**src/rtl/dispatch_controller_pkg.sv**
```systemverilog
// Shared sizing defaults and types for the dispatch controller slice.
package dispatch_controller_pkg;

    localparam int DEF_ROB_SIZE = 16;
    localparam int DEF_RS_SIZE  = 16;
    localparam int DEF_LSB_SIZE = 16;

    typedef enum logic {
        TgtRs  = 1'b0,
        TgtLsb = 1'b1
    } target_e;

endpackage

```
**src/rtl/dispatch_controller_credit_counter.sv**
```systemverilog
// Free-slot credit counter: decrements on take, increments on release, saturates at SIZE.
module dispatch_controller_credit_counter
    import dispatch_controller_pkg::*;
#(
    parameter int SIZE = DEF_RS_SIZE,
    localparam int CW  = $clog2(SIZE + 1)
) (
    input  logic          clk,
    input  logic          rst,
    input  logic          en,
    input  logic          take,
    input  logic          free,
    input  logic          load,
    input  logic [CW-1:0] load_val,
    output logic [CW-1:0] count,
    output logic          nonzero
);

    always_ff @(posedge clk or posedge rst) begin
        if (rst) begin
            count <= CW'(SIZE);
        end else if (load) begin
            count <= load_val;
        end else if (en) begin
            if (take && !free) begin
                count <= count - 1'b1;
            end else if (free && !take && count != CW'(SIZE)) begin
                count <= count + 1'b1;
            end
        end
    end

    assign nonzero = (count != '0);

endmodule

```
**src/rtl/dispatch_controller.sv**
```systemverilog
// Buffers decoded instructions and dispatches one per cycle once ROB and the target unit have space.
module dispatch_controller
    import dispatch_controller_pkg::*;
#(
    parameter int PAYLOAD_W   = 80,
    parameter int QUEUE_DEPTH = 2,
    parameter int ROB_SIZE    = DEF_ROB_SIZE,
    parameter int RS_SIZE     = DEF_RS_SIZE,
    parameter int LSB_SIZE    = DEF_LSB_SIZE,
    localparam int TAG_W      = $clog2(ROB_SIZE),
    localparam int LSB_CW     = $clog2(LSB_SIZE + 1)
) (
    input  logic                 clk,
    input  logic                 rst,
    input  logic                 rdy,
    input  logic                 dec_valid_in,
    input  logic                 dec_to_lsb_in,
    input  logic [PAYLOAD_W-1:0] dec_payload_in,
    output logic                 dec_ready_out,
    output logic                 issue_valid_out,
    output logic                 issue_to_lsb_out,
    output logic [PAYLOAD_W-1:0] issue_payload_out,
    output logic [TAG_W-1:0]     issue_tag_out,
    input  logic                 rob_commit_in,
    input  logic                 rs_release_in,
    input  logic                 lsb_release_in,
    input  logic                 rollback_in,
    input  logic [LSB_CW-1:0]    lsb_free_after_rollback_in
);

    localparam int PTR_W  = (QUEUE_DEPTH > 1) ? $clog2(QUEUE_DEPTH) : 1;
    localparam int CNT_W  = $clog2(QUEUE_DEPTH + 1);
    localparam int ROB_CW = $clog2(ROB_SIZE + 1);
    localparam int RS_CW  = $clog2(RS_SIZE + 1);

    target_e              fifo_tgt  [QUEUE_DEPTH];
    logic [PAYLOAD_W-1:0] fifo_data [QUEUE_DEPTH];
    logic [PTR_W-1:0]     rd_ptr, wr_ptr;
    logic [CNT_W-1:0]     count;
    logic [TAG_W-1:0]     tag_ptr;

    logic                 rob_nz, rs_nz, lsb_nz;
    logic [ROB_CW-1:0]    rob_cr;
    logic [RS_CW-1:0]     rs_cr;
    logic [LSB_CW-1:0]    lsb_cr;
    logic                 head_lsb, target_ok, enq, fire;

    assign head_lsb  = (fifo_tgt[rd_ptr] == TgtLsb);
    assign target_ok = head_lsb ? lsb_nz : rs_nz;

    // Ready looks only at registered occupancy, so the decoder never sees a comb path via dispatch.
    assign dec_ready_out   = !rst && rdy && !rollback_in && (count < CNT_W'(QUEUE_DEPTH));
    assign fire            = !rst && rdy && !rollback_in && (count != '0) && rob_nz && target_ok;
    assign enq             = dec_valid_in && dec_ready_out;

    assign issue_valid_out   = fire;
    assign issue_to_lsb_out  = head_lsb;
    assign issue_payload_out = fifo_data[rd_ptr];
    assign issue_tag_out     = tag_ptr;

    always_ff @(posedge clk) begin
        if (enq) begin
            fifo_tgt[wr_ptr]  <= dec_to_lsb_in ? TgtLsb : TgtRs;
            fifo_data[wr_ptr] <= dec_payload_in;
        end
    end

    always_ff @(posedge clk or posedge rst) begin
        if (rst) begin
            rd_ptr  <= '0;
            wr_ptr  <= '0;
            count   <= '0;
            tag_ptr <= '0;
        end else if (rollback_in) begin
            rd_ptr  <= '0;
            wr_ptr  <= '0;
            count   <= '0;
            tag_ptr <= '0;
        end else if (rdy) begin
            if (enq) begin
                wr_ptr <= wr_ptr + 1'b1;
            end
            if (fire) begin
                rd_ptr  <= rd_ptr + 1'b1;
                tag_ptr <= (tag_ptr == TAG_W'(ROB_SIZE - 1)) ? '0 : tag_ptr + 1'b1;
            end
            case ({enq, fire})
                2'b10:   count <= count + 1'b1;
                2'b01:   count <= count - 1'b1;
                default: count <= count;
            endcase
        end
    end

    dispatch_controller_credit_counter #(.SIZE(ROB_SIZE)) u_rob_credit (
        .clk      (clk),
        .rst      (rst),
        .en       (rdy),
        .take     (fire),
        .free     (rob_commit_in),
        .load     (rollback_in),
        .load_val (ROB_CW'(ROB_SIZE)),
        .count    (rob_cr),
        .nonzero  (rob_nz)
    );

    dispatch_controller_credit_counter #(.SIZE(RS_SIZE)) u_rs_credit (
        .clk      (clk),
        .rst      (rst),
        .en       (rdy),
        .take     (fire && !head_lsb),
        .free     (rs_release_in),
        .load     (rollback_in),
        .load_val (RS_CW'(RS_SIZE)),
        .count    (rs_cr),
        .nonzero  (rs_nz)
    );

    dispatch_controller_credit_counter #(.SIZE(LSB_SIZE)) u_lsb_credit (
        .clk      (clk),
        .rst      (rst),
        .en       (rdy),
        .take     (fire && head_lsb),
        .free     (lsb_release_in),
        .load     (rollback_in),
        .load_val (lsb_free_after_rollback_in),
        .count    (lsb_cr),
        .nonzero  (lsb_nz)
    );

endmodule
```
**config.mk**
```make
export PLATFORM = asap7
export DESIGN_NAME = dispatch_controller
export DESIGN_NICKNAME = d
export VERILOG_FILES = /design/src/rtl/dispatch_controller_pkg.sv /design/src/rtl/dispatch_controller_credit_counter.sv /design/src/rtl/dispatch_controller.sv
export SDC_FILE = /design/constraint.sdc
export NUM_CORES = 1
export LEC_CHECK = 0
export BUFFER_PORTS_ARGS = -buffer_cell BUFx2_ASAP7_75t_R
export CAP_MARGIN = 20
export CELL_PAD_IN_SITES_DETAIL_PLACEMENT = 0
export CELL_PAD_IN_SITES_GLOBAL_PLACEMENT = 1
export CORE_ASPECT_RATIO = 0.6
export CORE_MARGIN = 1
export CORE_UTILIZATION = 48
export CORNER = WC
export CTS_CLUSTER_SIZE = 16
export DETAILED_ROUTE_END_ITERATION = 7
export PLACE_DENSITY = 0.95
export SYNTH_ARGS = -nofsm -noshare
export SYNTH_HDL_FRONTEND = slang
export SYNTH_SLANG_ARGS = --single-unit
```
**constraint.sdc**
```tcl
# times in ps, capacitances in fF
create_clock -name clk -period 970 [get_ports clk]
set_input_delay 0 -clock clk [delete_from_list [all_inputs] [get_ports clk]]
set_output_delay 0 -clock clk [all_outputs]
set_load 2 [all_outputs]
```
# --- Word-level counts from Yosys, hierarchy flattened ---
# Memories as Yosys holds them, arrays and structs flattened.
# Cells that the tools add are included.
word_totals:
  reg_bits: 23
  mem_bits_rw: 162
  input_bits: 94
  out_inout_bits: 87
  elab_cells: 100
  mem_count: 2
mem_list:
  columns: ["memory", "words", "word_bits", "rd", "rd_clocked_by_memory_dff", "write_ports", "line", "text"]
  rows:
  - ["fifo_data", 2, 80, 1, 0, 1, "dispatch_controller.sv:37", "logic [PAYLOAD_W-1:0] fifo_data [QUEUE_DEPTH];"]
  - ["fifo_tgt", 2, 1, 1, 0, 1, "dispatch_controller.sv:36", "target_e fifo_tgt [QUEUE_DEPTH];"]
classes:
  n_addsub: 11
  n_lt_le_gt_ge: 1
  eq_ne: 6
  mux: 29
  n_reduce_logical: 44
op_table:
  columns: ["cell", "n"]
  rows:
  - ["2-to-1 mux 5 bit", 12]
  - ["logical AND 1 bit", 18]
  - ["2-to-1 mux 4 bit", 4]
  - ["adder 5 x 1 -> 5 bit (second input constant)", 3]
  - ["!= test 5 bit (second input constant)", 3]
  - ["nonzero test 5 bit", 3]
  - ["subtractor 5 x 1 -> 5 bit (second input constant)", 3]
  - ["AND reduction 2 bit", 6]
  - ["nonzero test 3 bit", 4]
  - ["2-to-1 mux 1 bit", 10]
  - ["logical NOT 1 bit", 9]
  - ["nonzero test 2 bit", 4]
  - ["adder 4 x 1 -> 4 bit (second input constant)", 1]
  - ["== test 4 bit (second input constant)", 1]
  - ["2-to-1 mux 2 bit", 2]
  - ["case mux 2 bit (2 select lines)", 1]
  - ["adder 1 bit (second input constant)", 2]
  - ["adder 2 x 1 -> 2 bit (second input constant)", 1]
  - ["== test 2 x 1 -> 1 bit (second input constant)", 1]
  - ["== test 2 bit (second input constant)", 1]
  - ["< comparator 2 bit (second input constant)", 1]
  - ["subtractor 2 x 1 -> 2 bit (second input constant)", 1]

# --- Depth between registers and ports, before layout ---
logic_depth:
  depth_word: 14
  depth_mapped: 14
  depth_no_buf: 12

# --- By module ---
# From an unflattened synthesis, not the netlist that was laid out.
unflattened:
  cells_unflattened: 945
  hier_area_um2: 129.952
by_module_without_submodules:
  columns: ["mod", "n_inst", "cells_each", "area_per_inst_um2", "seq_area_each_um2"]
  rows:
  - ["dispatch_controller", 1, 768, 107.600, 50.272]
  - ["dispatch_controller_credit_counter", 3, 59, 7.450, 1.895]

# --- Least setup slack after synthesis ---
# Ideal clock, no wire load.
synth_timing:
  path_type: "register to register"
  startpoint: "reg u_rob_credit.count[2]"
  endpoint: "reg u_rob_credit.count[3]"
  setup_time_ps: 34.7
  arrival_ps: 648.2
  required_time_ps: 935.3
  setup_slack_ps: 287.1
  stages_incl_launch_ff: 14
  n_path_buf: 1
  period_less_slack_ps: 682.9
  cell_sequence: "DFFASRHQNx1 > AND5x1 > OR5x1 > BUFx6f > AO211x2 > INVx4 > NAND2x2 > INVx4 > FAx1 > FAx1 > INVx1 > AO32x1 > AOI211x1 > AO31x2"
synth_between:
  elab_chain_len: 8
  word_cells_on_any_way: 16
  classes_between: "2 x add/sub; 1 x eq/ne; 4 x mux; 9 x reduce/logical"
synth_lines:
  columns: ["element", "line", "text"]
  rows:
  - ["start: declaration", "dispatch_controller_credit_counter.sv:15", "output logic [CW-1:0] count,"]
  - ["start signal: assignment", "dispatch_controller_credit_counter.sv:21", "count <= CW'(SIZE);"]
  - ["start signal: assignment", "dispatch_controller_credit_counter.sv:23", "count <= load_val;"]
  - ["start signal: assignment", "dispatch_controller_credit_counter.sv:26", "count <= count - 1'b1;"]
  - ["nonzero test 5 bit *", "dispatch_controller_credit_counter.sv:33", "assign nonzero = (count != '0);"]
  - ["logical AND 1 bit * (2 in a row)", "dispatch_controller.sv:53", "assign fire = !rst && rdy && !rollback_in && (count != '0) && rob_nz && target_ok;"]
  - ["net issue_valid_out", "dispatch_controller.sv:20", "output logic issue_valid_out,"]
  - ["logical NOT 1 bit", "dispatch_controller_credit_counter.sv:27", "end else if (free && !take && count != CW'(SIZE)) begin"]
  - ["logical AND 1 bit (2 in a row)", "dispatch_controller_credit_counter.sv:27", null]
  - ["nonzero test 3 bit (no source line)", null, null]
  - ["AND reduction 2 bit (no source line)", null, null]
# The timed path passes the listed nets; every way through them passes the cells marked *. The select of a mux whose other input is x is not followed.
# A chain may end at the register's enable or synchronous reset.

# --- Final worst setup path ---
layout_timing:
  startpoint: "reg rd_ptr"
  endpoint: "reg u_rob_credit.count[3]"
layout_between:
  elab_chain_len: 8
  word_cells_on_any_way: 12
  classes_between: "4 x mux; 7 x reduce/logical; 1 x memory"
layout_lines:
  columns: ["element", "line", "text"]
  rows:
  - ["start: declaration", "dispatch_controller.sv:38", "logic [PTR_W-1:0] rd_ptr, wr_ptr;"]
  - ["start signal: assignment", "dispatch_controller.sv:84", "rd_ptr <= rd_ptr + 1'b1;"]
  - ["memory (2 x 1 bit) *", null, null]
  - ["2-to-1 mux 1 bit *", "dispatch_controller.sv:49", "assign target_ok = head_lsb ? lsb_nz : rs_nz;"]
  - ["logical AND 1 bit *", "dispatch_controller.sv:53", null]
  - ["logical NOT 1 bit", "dispatch_controller_credit_counter.sv:27", null]
  - ["logical AND 1 bit (2 in a row)", "dispatch_controller_credit_counter.sv:27", null]
  - ["nonzero test 3 bit (no source line)", null, null]
  - ["AND reduction 2 bit (no source line)", null, null]
  - ["end signal: assignment", "dispatch_controller_credit_counter.sv:23", null]
  - ["end signal: assignment", "dispatch_controller_credit_counter.sv:26", null]
  - ["end signal: assignment", "dispatch_controller_credit_counter.sv:28", "count <= count + 1'b1;"]
# Every way passes the cells marked *; elsewhere a longest branch is shown, timed or not. The select of a mux whose other input is x is not followed.

==> impl.org <==
** Place
- At the end of routability-driven placement, the weighted congestion stood at about 0.55.
- In this run the tool buffered the top-level ports with 180 buffer cells.
- After legalization and detailed placement, the total HPWL measured 1.64 mm.

** Layout
- Diodes inserted :: 0
- Fin nets :: 1,607
- In the final layout, the multi-input gates occupy 60.0 µm².
- The area growth from synthesis to layout is 41.3%.
- Summing all flip-flop and latch instances after layout gives approximately 56 µm².
- Of the cells placed in the final design, the portion with a size suffix greater than 1 is roughly 52%.
- The layout has roughly 1,100 filler cells.

** Critical path
- Slowest library cell on the worst path :: DFFASRHQNx1_ASAP7_75t_R
- Measured in cells, the most critical reg-to-reg path has a length of 15.
- In this run the critical register-to-register path is captured at u_rob_credit.count[3]$_DFFE_PP0P_.
- Data on the critical path arrives at its endpoint at slightly above 900 ps.
- Required time at the endpoint of the critical path :: 1065 ps
- The signal on the critical path passes through BUFx6f, AND2x2, AO21x1, AO211x2, INVx4, NAND2x2, INVx4, FAx1, FAx1, AND2x2, AO32x1, AOI211x1, BUFx2, AO31x2, BUFx2.
- Peak fanout along the critical path :: 84
- Critical path origin :: rd_ptr$_DFFE_PP0P_
- Slack of the worst reg-to-reg path :: 132 ps
- The worst setup path is captured at a flip-flop.
- STA classifies the critical path startpoint as a flip-flop.
- The critical path in this run is classified as reg2reg.
- Delay contributed by the slowest stage of the critical path :: 117 ps
- The startpoint identified for the worst register-to-register timing path is rd_ptr$_DFFE_PP0P_.

** Logic synthesis
- By area the synthesized netlist is led by DFFHQNx1_ASAP7_75t_R (39%), AO21x1_ASAP7_75t_R (12%), NOR2x1_ASAP7_75t_R (12%).
- Area share of the largest cell type after synthesis :: 38.5%
- In this run, synthesis produced a sequential element count of around 190.
- In this run, distinct cell masters in the synthesized netlist total 47.
- The average instance in the mapped netlist occupies between 0.1 and 0.15 µm².
- Sequential cells were found to cover 45.6% of the synthesized design area.
- Among all flip-flop cells after synthesis, the most frequent one is DFFHQNx1_ASAP7_75t_R.
- Post-synthesis async set-or-reset flop share :: 12.4%
- Warning count from the yosys run :: 1
- In this run the cell area of the synthesized design comes to about 120 µm².
- DFFHQNx1_ASAP7_75t_R takes more of the synthesized area than any other cell.
- Number of instances in the synthesized netlist :: 898

** Power
- Cell internal power was estimated by the tool at 0.000420 W.
- Relative contribution of the clock network to total power :: 25.3%
- Combinational cells account for 31.9% of the total power.
- Maximum vdd drop :: 1580 µV
- Leakage power :: 2000 nW
- Proportion of total power due to net switching :: 29.1%
- Portion of total power attributed to sequential cells :: 42.8%
- Ratio of total power to cell area :: about 3400 mW/mm²
- The analysis attributes to net switching a power of 0.000173 W.

** STA
- Worst Skew :: 9.88 ps
- Final Cycle Share :: between 80% and 90%
- The number of hold violations in the final report came to 0.
- Setup repair after global routing left no endpoint under its margin.
- Relative slew margins :: 10.6%
- Worst-case hold slack :: 5.18 ps
- The number of max-slew violations in the final report is 0.
- Final setup TNS :: 0 ps
- # setup viols final :: 0
- The worst path in the final design needs a cycle of 838 ps, including I/O delays and setup.
- Timing-limited maximum frequency :: 1190 MHz
- Slew at the pin closest to its max-slew limit :: 286 ps

** CTS
- Hold repair after CTS inserted 234 buffers.
- The number of gates resized after CTS was 0.
- TritonCTS built the clock tree.
- The root buffer cell chosen for the clock tree is BUFx4_ASAP7_75t_R.
- The clock tree synthesis step divided the H-tree into 4 levels.
- CTS Buf Count :: 17
- After clock tree synthesis, the clock-pin slew on the worst setup and hold paths is ~26 ps.
- Sinks on the clock net :: 185
- The clock passes through at most 2 buffers.
- Clock insertion delay at the later pin of the skew report :: 129 ps
- The number of setup buffers added after CTS is 0.

** Global routing
- GRT Util Overall :: 10.2%
- Summed over all layers, the global routing overflow is 0.
- Largest net degree at the start of global routing :: a little over 90
- Via count of the first global-routing pass :: 8,967
- First-pass GRT wire length :: roughly 4.3 mm

** Die
- FP Rows :: 45
- Core box area :: ~250 µm²
- In this run the vertical extent of the chip is 14.4 µm.
- In this run the horizontal extent of the chip is 22.6 µm.
- Once the floorplan was initialized, standard cells occupied 49.1% of the core.
- The die covers around 330 µm².
- Count of pins on the block boundary :: 181

** Drt
- Vias/cell :: 6.53
- Average wire per cell in the routed design :: 1.94 µm
- For this block, the routed nets add up to between 3 and 4 mm of wire.
- Number of iterations in the first detailed-routing pass :: 4
- Detailed routing inserted a total of 10,500 vias.
- Post-route DRC :: 0
- Remaining antenna violation count after routing :: 0
- After the first detailed-routing iteration, the DRC count stood at roughly 210.

** Min path
- In this run the most critical hold path is launched from rs_release_in.
- End point of the most critical hold path :: u_rs_credit.count[1]$_DFFE_PP0P_
- The worst hold path passes through 7 cells.
- The tightest min-delay check is of the in2reg type.

** Outcome
- Outcome :: completed

** Run
- Across the run, the number of max-cap violations was 0.
-- sequential cells by signal, indices dropped and copies added, names as in the netlist --
signal,count
count,2
u_rs_credit.count,5
u_rob_credit.count,5
fifo_tgt,2
u_lsb_credit.count,5
issue_tag_out,4
fifo_data,160
wr_ptr,1
rd_ptr,1
-- synth_stat cells (2+ instances only) --
| cell | count |
|---|---|
| DFFHQNx1_ASAP7_75t_R | 162 |
| NOR2x1_ASAP7_75t_R | 166 |
| INVx4_ASAP7_75t_R | 2 |
| INVx2_ASAP7_75t_R | 3 |
| OAI22x1_ASAP7_75t_R | 3 |
| OAI21x1_ASAP7_75t_R | 6 |
| BUFx2_ASAP7_75t_R | 51 |
| OA21x2_ASAP7_75t_R | 8 |
| OR2x2_ASAP7_75t_R | 5 |
| AO22x1_ASAP7_75t_R | 3 |
| XNOR2x2_ASAP7_75t_R | 7 |
| INVx1_ASAP7_75t_R | 30 |
| OR3x1_ASAP7_75t_R | 9 |
| AND4x1_ASAP7_75t_R | 5 |
| BUFx6f_ASAP7_75t_R | 3 |
| OA211x2_ASAP7_75t_R | 5 |
| AND3x1_ASAP7_75t_R | 9 |
| FAx1_ASAP7_75t_R | 6 |
| AND2x2_ASAP7_75t_R | 88 |
| OR4x1_ASAP7_75t_R | 3 |
| AND5x1_ASAP7_75t_R | 4 |
| DFFASRHQNx1_ASAP7_75t_R | 23 |
| NAND2x1_ASAP7_75t_R | 11 |
| BUFx3_ASAP7_75t_R | 5 |
| OR3x2_ASAP7_75t_R | 2 |
| XNOR2x1_ASAP7_75t_R | 2 |
| AOI21x1_ASAP7_75t_R | 87 |
| AO31x2_ASAP7_75t_R | 2 |
| AO21x1_ASAP7_75t_R | 170 |
-- power by group through the flow --
stage / registers (W) / clock network [W] / logic [W]
finish: 0.000255 / 0.000150 / 0.000190
detailed placement: 0.000259 / 0 / 0.000150
global route: 0.000257 / 0.000157 / 0.000199
global placement: 0.000258 / 0 / 0.000149
CTS: 0.000254 / 0.000151 / 0.000170
floorplan: 0.000256 / 0 / 0.000116
-- final cells by class --
type,instances,area share (%)
multi-input combinational,614,34.6
tap,90,1.51
inverter,37,1.10
clock inverter,10,0.673
timing repair buffer,629,26.7
tie,23,0.580
sequential,185,32.3
clock buffer,22,2.59
-- critical path, delay by kind of cell, from the launching register on --
kind	cells	cell delay, ps
AO/OA/AOI/OAI	5	223
adder cells (fa/ha/maj)	2	113
AND/OR/NAND/NOR	3	140
flip-flops	1	117
buffers and inverters	5	207
-- through the flow --
step	setup slack, ps	area (µm²)	power [W]	cells	utilization [%]
2_1_floorplan	287	124	0.000372	920	-
3_3_place_gp	191	135	0.000407	1136	54.2
3_5_place_dp	180	135	0.000408	1136	54.2
4_1_cts	174	158	0.000575	1402	63.3
5_1_grt	99.8	173	0.000612	1610	69.3
6_report	132	173	0.000595	1610	69.3
-- metal layers --
layer,wire length (µm),vias up,part of all wire [%],GRT usage [%]
M7,0,-,0,0
M6,0,0,0,0
M5,130,0,4.2,3.67
M4,314,135,10,3.60
M3,1570,658,50,19.2
M2,1120,5557,36,23.6
M1,-,4160,-,-
-- how the worst max path moves through the flow --
| stage | slack, ps | cells after the start | endpoint |
|---|---|---|---|
| floorplan | 287 | 13 | u_rob_credit.count[3]$_DFFE_PP0P_ |
| global placement | 191 | 13 | u_rob_credit.count[3]$_DFFE_PP0P_ |
| detailed placement | 180 | 13 | u_rob_credit.count[3]$_DFFE_PP0P_ |
| CTS | 174 | 13 | u_rob_credit.count[3]$_DFFE_PP0P_ |
| global route | 100 | 15 | u_rob_credit.count[3]$_DFFE_PP0P_ |
| finish | 132 | 15 | u_rob_credit.count[3]$_DFFE_PP0P_ |
-- cell usage in the layout, fill, tap and decap left out, types with 2 or more instances in the layout --
| cell type | count |
|---|---|
| AND3x1_ASAP7_75t_R | 9 |
| AO22x1_ASAP7_75t_R | 3 |
| DFFASRHQNx1_ASAP7_75t_R | 23 |
| INVx1_ASAP7_75t_R | 30 |
| OR3x1_ASAP7_75t_R | 9 |
| OAI22x1_ASAP7_75t_R | 3 |
| OR4x1_ASAP7_75t_R | 3 |
| NOR2x1_ASAP7_75t_R | 166 |
| OA211x2_ASAP7_75t_R | 5 |
| OA21x2_ASAP7_75t_R | 8 |
| INVx2_ASAP7_75t_R | 2 |
| OAI21x1_ASAP7_75t_R | 6 |
| TIEHIx1_ASAP7_75t_R | 23 |
| XNOR2x1_ASAP7_75t_R | 2 |
| OR2x2_ASAP7_75t_R | 5 |
| BUFx2_ASAP7_75t_R | 624 |
| DFFHQNx1_ASAP7_75t_R | 162 |
| NAND2x1_ASAP7_75t_R | 11 |
| AO31x2_ASAP7_75t_R | 2 |
| AND5x1_ASAP7_75t_R | 4 |
| BUFx6f_ASAP7_75t_R | 3 |
| INVx6_ASAP7_75t_R | 5 |
| AND2x2_ASAP7_75t_R | 88 |
| BUFx5_ASAP7_75t_R | 3 |
| BUFx10_ASAP7_75t_R | 19 |
| AND4x1_ASAP7_75t_R | 5 |
| FAx1_ASAP7_75t_R | 6 |
| INVx3_ASAP7_75t_R | 5 |
| XNOR2x2_ASAP7_75t_R | 7 |
| AOI21x1_ASAP7_75t_R | 87 |
| INVx4_ASAP7_75t_R | 2 |
| AO21x1_ASAP7_75t_R | 170 |
| OR3x2_ASAP7_75t_R | 2 |
| INVx5_ASAP7_75t_R | 2 |
-- cells by family after synthesis --
kind of cell / Yosys count / share of synthesized area, %
AO/OA/AOI/OAI: 293 / 24.4
XOR/XNOR: 9 / 1.20
adder cells (fa/ha/maj): 6 / 0.999
buffers and inverters: 98 / 5.45
flip-flops: 185 / 45.6
other: 1 / 0.0357
AND/OR/NAND/NOR: 306 / 22.3
No activity file was read; power rests on OpenSTA's default activity.
